[config.mk]
export PLATFORM = ihp-sg13g2
export DESIGN_NAME = skid_buffer
export DESIGN_NICKNAME = d
export VERILOG_FILES = /design/src/rtl/skid_pkg.sv /design/src/rtl/dff.sv /design/src/rtl/skid_buffer.sv
export SDC_FILE = /design/constraint.sdc
export NUM_CORES = 1
export LEC_CHECK = 0
export BUFFER_PORTS_ARGS = -buffer_cell sg13g2_buf_2
export CAP_MARGIN = 30
export CORE_UTILIZATION = 40
export DETAILED_ROUTE_END_ITERATION = 10
export GPL_ROUTABILITY_DRIVEN = 0
export PLACE_DENSITY_LB_ADDON = 0.12
export REMOVE_ABC_BUFFERS = 1
export SKIP_LAST_GASP = 1
export SYNTH_ARGS = -nofsm -noshare
export SYNTH_HDL_FRONTEND = slang
export SYNTH_SLANG_ARGS = --single-unit
[constraint.sdc]
create_clock -name clk -period 1.25 [get_ports clk]
set_input_delay 0.125 -clock clk [delete_from_list [all_inputs] [get_ports clk]]
set_output_delay 0.125 -clock clk [all_outputs]
set_load 0.005 [all_outputs]
[src/rtl/skid_pkg.sv]
// Shared types and constants for the two-entry valid/ready skid buffer.
package skid_pkg;

  typedef enum logic [1:0] {
    EMPTY = 2'd0,
    BUSY  = 2'd1,
    FULL  = 2'd2
  } state_t;

  localparam logic [1:0] OCC_EMPTY = 2'd0;
  localparam logic [1:0] OCC_BUSY  = 2'd1;
  localparam logic [1:0] OCC_FULL  = 2'd2;

  localparam int unsigned WIDTH_MIN = 1;
  localparam int unsigned WIDTH_MAX = 64;

endpackage

[src/rtl/dff.sv]
// Plain D flip-flop bank with synchronous active-high reset to zero.
module dff #(
  parameter int unsigned WIDTH = 8
) (
  input  logic             clk,
  input  logic             reset,
  input  logic [WIDTH-1:0] d,
  output logic [WIDTH-1:0] q
);

  always_ff @(posedge clk) begin
    if (reset) q <= '0;
    else       q <= d;
  end

endmodule

[src/rtl/skid_buffer.sv]
// Two-entry valid/ready register slice: registered in_ready breaks the
// combinational ready path while still sustaining one transfer per cycle.
module skid_buffer
  import skid_pkg::*;
#(
  parameter int unsigned WIDTH = 8
) (
  input  logic             clk,
  input  logic             reset,
  input  logic             in_valid,
  output logic             in_ready,
  input  logic [WIDTH-1:0] in_data,
  output logic             out_valid,
  input  logic             out_ready,
  output logic [WIDTH-1:0] out_data,
  output logic [1:0]       count
);

  if (WIDTH < WIDTH_MIN || WIDTH > WIDTH_MAX) begin : g_bad_width
    $error("skid_buffer: WIDTH out of range");
  end

  logic [1:0]       state_q;
  state_t           next_state;
  logic             load_out;
  logic             load_skid;
  logic             out_from_skid;
  logic [WIDTH-1:0] out_q;
  logic [WIDTH-1:0] out_d;
  logic [WIDTH-1:0] skid_q;
  logic [WIDTH-1:0] skid_d;

  // Loads only happen on an accepted word, so X on in_data while idle never lands.
  always_comb begin
    next_state    = EMPTY;
    load_out      = 1'b0;
    load_skid     = 1'b0;
    out_from_skid = 1'b0;
    case (state_q)
      EMPTY: begin
        if (in_valid) begin
          load_out   = 1'b1;
          next_state = BUSY;
        end else begin
          next_state = EMPTY;
        end
      end
      BUSY: begin
        if (in_valid && out_ready) begin
          load_out   = 1'b1;
          next_state = BUSY;
        end else if (in_valid) begin
          load_skid  = 1'b1;
          next_state = FULL;
        end else if (out_ready) begin
          next_state = EMPTY;
        end else begin
          next_state = BUSY;
        end
      end
      FULL: begin
        if (out_ready) begin
          load_out      = 1'b1;
          out_from_skid = 1'b1;
          next_state    = BUSY;
        end else begin
          next_state = FULL;
        end
      end
      default: next_state = EMPTY;
    endcase
  end

  assign out_d  = load_out  ? (out_from_skid ? skid_q : in_data) : out_q;
  assign skid_d = load_skid ? in_data : skid_q;

  dff #(.WIDTH(2)) u_state (
    .clk   (clk),
    .reset (reset),
    .d     (next_state),
    .q     (state_q)
  );

  dff #(.WIDTH(WIDTH)) u_out_reg (
    .clk   (clk),
    .reset (reset),
    .d     (out_d),
    .q     (out_q)
  );

  dff #(.WIDTH(WIDTH)) u_skid_reg (
    .clk   (clk),
    .reset (reset),
    .d     (skid_d),
    .q     (skid_q)
  );

  // Status flags are decoded from next_state so they are true flop outputs.
  always_ff @(posedge clk) begin
    if (reset) begin
      out_valid <= 1'b0;
      in_ready  <= 1'b1;
      count     <= OCC_EMPTY;
    end else begin
      out_valid <= (next_state != EMPTY);
      in_ready  <= (next_state != FULL);
      case (next_state)
        BUSY:    count <= OCC_BUSY;
        FULL:    count <= OCC_FULL;
        default: count <= OCC_EMPTY;
      endcase
    end
  end

  assign out_data = out_q;

endmodule
# == Word level (Yosys, flattened, before mapping) ==
# Index checks and enable logic that the tools add are counted.
# word_totals
reg_bits,22
inputBits,12
wordCells,29
# classes
n_eq_ne,5
muxes,15
n_reduce_logical,3
# ops
operator,count
two-way mux 1 bit,8
two-way mux 8 bit,1
two-way mux 2 bit,3
case mux 2 bit (3 select lines),1
== test 2 x 1 -> 1 bit (second input constant),2
== test 2 bit (second input constant),2
case mux 2 bit (2 select lines),1
case mux 1 bit (3 select lines),1
zero test 2 bit,1
!= test 2 bit (second input constant),1
nonzero test 2 bit,1
logical AND 1 bit,1

# == Depth between registers and ports, before layout ==
# depth
ltp_word,6
mapped_depth,7
mapped_depth_nobuf,4

# == Modules after synthesis ==
# A second synthesis with hierarchy kept.
# unflattened
cells_unflattened,97
area_unflattened_um2,1917.8
# by_module_without_submodules
mod,seq_area_each_um2,n_inst,cells_per_inst,area_each_um2
dff (u_out_reg ...),391.9,2,17,471.7
skid_buffer,196.0,1,58,851.0
dff (u_state),98.0,1,5,123.4

# == Worst setup path before layout ==
# Ideal clock, no wire load.
# synth_path
kind,register to register
from,reg u_state.q[1]
to,reg u_out_reg.q[5]
path_slack_ns,0.328
path_buffers,3
period_less_slack_ns,0.922
stages_incl_launch_ff,8
arrival_time_ns,0.784
setup_time_ns,0.138
path_cell_list,dfrbpq_1 -> nor2b_2 -> buf_8 -> a22oi_1 -> buf_4 -> buf_8 -> a21oi_2 -> a221oi_1
# synth_via
elab_chain_len,3
elab_cells_between_ends,6
# synth_rtl
item,line,source
"start, declared",dff.sv:8,output logic [WIDTH-1:0] q
"start signal, assigned",dff.sv:12,if (reset) q <= '0;
"start signal, assigned",dff.sv:13,else q <= d;
== test 2 bit,skid_buffer.sv:39,case (state_q)
two-way mux 1 bit,skid_buffer.sv:39,
two-way mux 8 bit,skid_buffer.sv:74,assign out_d = load_out ? (out_from_skid ? skid_q : in_data) : out_q;
"end signal, assigned",dff.sv:12,
"end signal, assigned",dff.sv:13,
"end, declared",dff.sv:8,
# Several ways; a longest one is shown, not always the timed one.
# A chain may end at the register's enable or synchronous reset.

# == Worst setup path in the final report ==
# layout_path
from,reg u_state.q[0]
to,reg u_skid_reg.q[5]
# layout_via
elab_chain_len,2
# layout_rtl
item,line
== test 2 x 1 -> 1 bit,skid_buffer.sv:39
two-way mux 1 bit,skid_buffer.sv:39
"end signal, assigned",dff.sv:12
"end signal, assigned",dff.sv:13
"end, declared",dff.sv:8
# Every way passes these cells.

==> impl_metrics.toml <==
[outcome]
status = "finished, final reports clean"

[die]
die_area_sq_mm = 0.0109
row_count = 17
die_h_um = 104
taps = 0
pin_count = 24
die_x_um = 104
core_sq_mm = 0.00441
start_util = 0.434

[clock_network]
htree_levels = 2
cts_tree = "done"
clkTransAtPathRegs_ns = 0.07
cts_hold_buf = 0
cts_root_buffer = "buf_2"
cts_setup_buffers = 0
clock_latency_ns = 0.20
cts.sinks = 22
cts_max_path_buffers = 2
post_cts_resized = 0
cts_buffers = 5

[global_route]
grt_pass1_wl_mm = 5.49
antenna_found_initial = 0
grt_max_degree = 9
grt_overflow = 0
groute.usage.overall = 0.0476
grt_pass1_vias = 882

[final_layout]
fillers = 272
utilization = 0.509
layout_common_cells = "28 x buf_2, 22 x dfrbpq_1, 22 x tiehi"
area.growth.synth_to_final_pct = 17.1
nets = 169
finish.cell_count_without_fillers = 157
ff_latch_area_sq_mm = 0.00108
multi_input_area_sq_um = 642
layout.cells.most_common = "buf_2"
drive_gt1_frac = 0.197
antenna_cells = 0

[timing]
setup_tns_ns = 0
fin_skew_ns = 0.0103
hold_viol = 0
maxSlewHeadroom = 0.896
drv_fanout = 0
fin_crit_sh = 0.800
grt_setup_unrepaired = "no"
setup_viol = 0
timing.fmax_mhz = 1000
finalCriticalPeriod_ns = 1.00
tightest_slew_ns = 0.261
timing.final.max_slew_violations = 0

[route]
final_antenna_net_count = 0
first_iter_violations = 55
routed-via-count = 837
routed.top_layer = "Metal5"
vias_per_cell = 5.33
first_pass_iters = 4
routed_wl_mm = 3.41
dr_wl_metal3_mm = 1.52
drcViolationCount = 0
wl_per_cell_um = 21.7
metal2_length_mm = 1.76
wl_metal4_um = 129

[synth]
yosys.area.top_type = "dfrbpq_1"
syn_area_per_cell_sq_um = 17.9
yosysWarnings = 1
ys_top_cells_by_area = "dfrbpq_1 56%, a21oi_1 7.6%, nand2_1 6.4%, a221oi_1 5.3%, buf_8 4.9%"
ys_seq_area_frac = 0.563
yosysUniqueCellTypes = 23
synth_ff_type = "dfrbpq_1"
syn_inst = 107
synth_seq_cells = 22
synth_top_area_frac = 0.563
netlist_area_sq_mm = 0.00192

[worst_hold_path]
hold_path.class = "primary input to register"
min_path_cells = 2
hold_start = "reset"
worstHoldEndpoint = "u_state.q[0]"

[placement]
dp_hpwl_mm = 2.54
numPlacedInstances = 150
io_buffers = 23

[critical_path]
regToRegStartpoint = "u_state.q[0]"
reg2reg_to = "u_skid_reg.q[5]"
crit_required_ns = 1.32
arrival_ns = 1.07
crit_path_max_fanout = 8
crit_path_start_kind = "register"
path_class = "register to register"
r2r_cells = 4
end_kind = "register"
rrSetupSlack_ns = 0.25

[flow_run]
maxCapViolCount = 0

[power_and_ir_drop]
p_leak_nw = 140
vdd_drop_max_mv = 7.00
p_per_area_mw_per_mm2 = 601
-- layout make-up --
| class | count | area share |
|---|---|---|
| flip-flops and latches | 22 | 0.480 |
| multi-input cells | 67 | 0.286 |
| repair buffers | 30 | 0.116 |
| tie cells | 22 | 0.0711 |
| inverters | 9 | 0.0218 |
| clock buffers | 5 | 0.0202 |
| clock inverters | 2 | 0.00485 |
-- worst max-delay path by stage --
stage / from / end / slack [ns] / depth (start not counted)
final: u_state.q[0] / u_skid_reg.q[5] / 0.25 / 4
after global routing: u_state.q[1] / u_out_reg.q[7] / 0.14 / 4
after CTS: u_state.q[0] / u_skid_reg.q[5] / 0.24 / 4
after detailed placement: out_ready / u_out_reg.q[7] / 0.25 / 6
after global placement: out_ready / u_out_reg.q[7] / 0.27 / 6
after floorplan: u_state.q[1] / u_out_reg.q[0] / 0.20 / 4
-- synthesized netlist by cell type (2+ instances only) --
| library cell | instances |
|---|---|
| nand2_1 | 17 |
| inv_1 | 9 |
| nor2b_1 | 4 |
| nor2_1 | 3 |
| buf_4 | 2 |
| nand3_1 | 7 |
| nor2b_2 | 2 |
| a221oi_1 | 7 |
| nor3_1 | 3 |
| dfrbpq_1 | 22 |
| buf_8 | 4 |
| a21oi_1 | 16 |
-- worst max-delay path, stage by stage (launching register included) --
cell      delay (ns)
dfrbpq_1        0.24
nor2b_1         0.19
nand2_1         0.28
nand2_1         0.09
a21oi_1         0.08
-- cell families after synthesis --
| kind of cell | Yosys count | synth area share |
|---|---|---|
| other | 1 | 0.00379 |
| multiplexers | 1 | 0.00947 |
| XOR/XNOR | 1 | 0.00758 |
| AO/OA/AOI/OAI | 26 | 0.147 |
| AND/OR/NAND/NOR | 39 | 0.171 |
| flip-flops | 22 | 0.563 |
| buffers and inverters | 17 | 0.0985 |
-- report_power, final --
part,switching [mW],total [mW],internal [mW]
Clock,0.154,0.240,0.0850
Sequential,0.0118,0.996,0.984
Combinational,0.0614,0.112,0.0510
Total,0.228,1.35,1.12
-- registers in the layout (all words and copies together) (netlist names) --
| register | cells |
|---|---|
| count | 2 |
| in_ready | 1 |
| u_state.q | 2 |
| u_out_reg.q | 8 |
| out_valid | 1 |
| u_skid_reg.q | 8 |
-- per-stage QoR --
step / worst slack, ns / hold WS [ns] / cell area, sq um / power (mW)
CTS: 0.237 / 0.0764 / 2240 / 1.36
detailed placement: 0.250 / 0.291 / 2190 / 1.13
finish: 0.250 / 0.0861 / 2240 / 1.35
global placement: 0.265 / 0.289 / 2190 / 1.12
floorplan: 0.199 / 0.178 / 1930 / 1.07
global route: 0.138 / 0.0672 / 2240 / 1.40
-- per-layer routing --
layer / GRT usage / vias up
Metal3: 0.0751 / 22
Metal5: 0 / -
Metal4: 0.00180 / 2
Metal2: 0.119 / 357
Metal1: - / 456
Power figures use the tool's default switching activity.
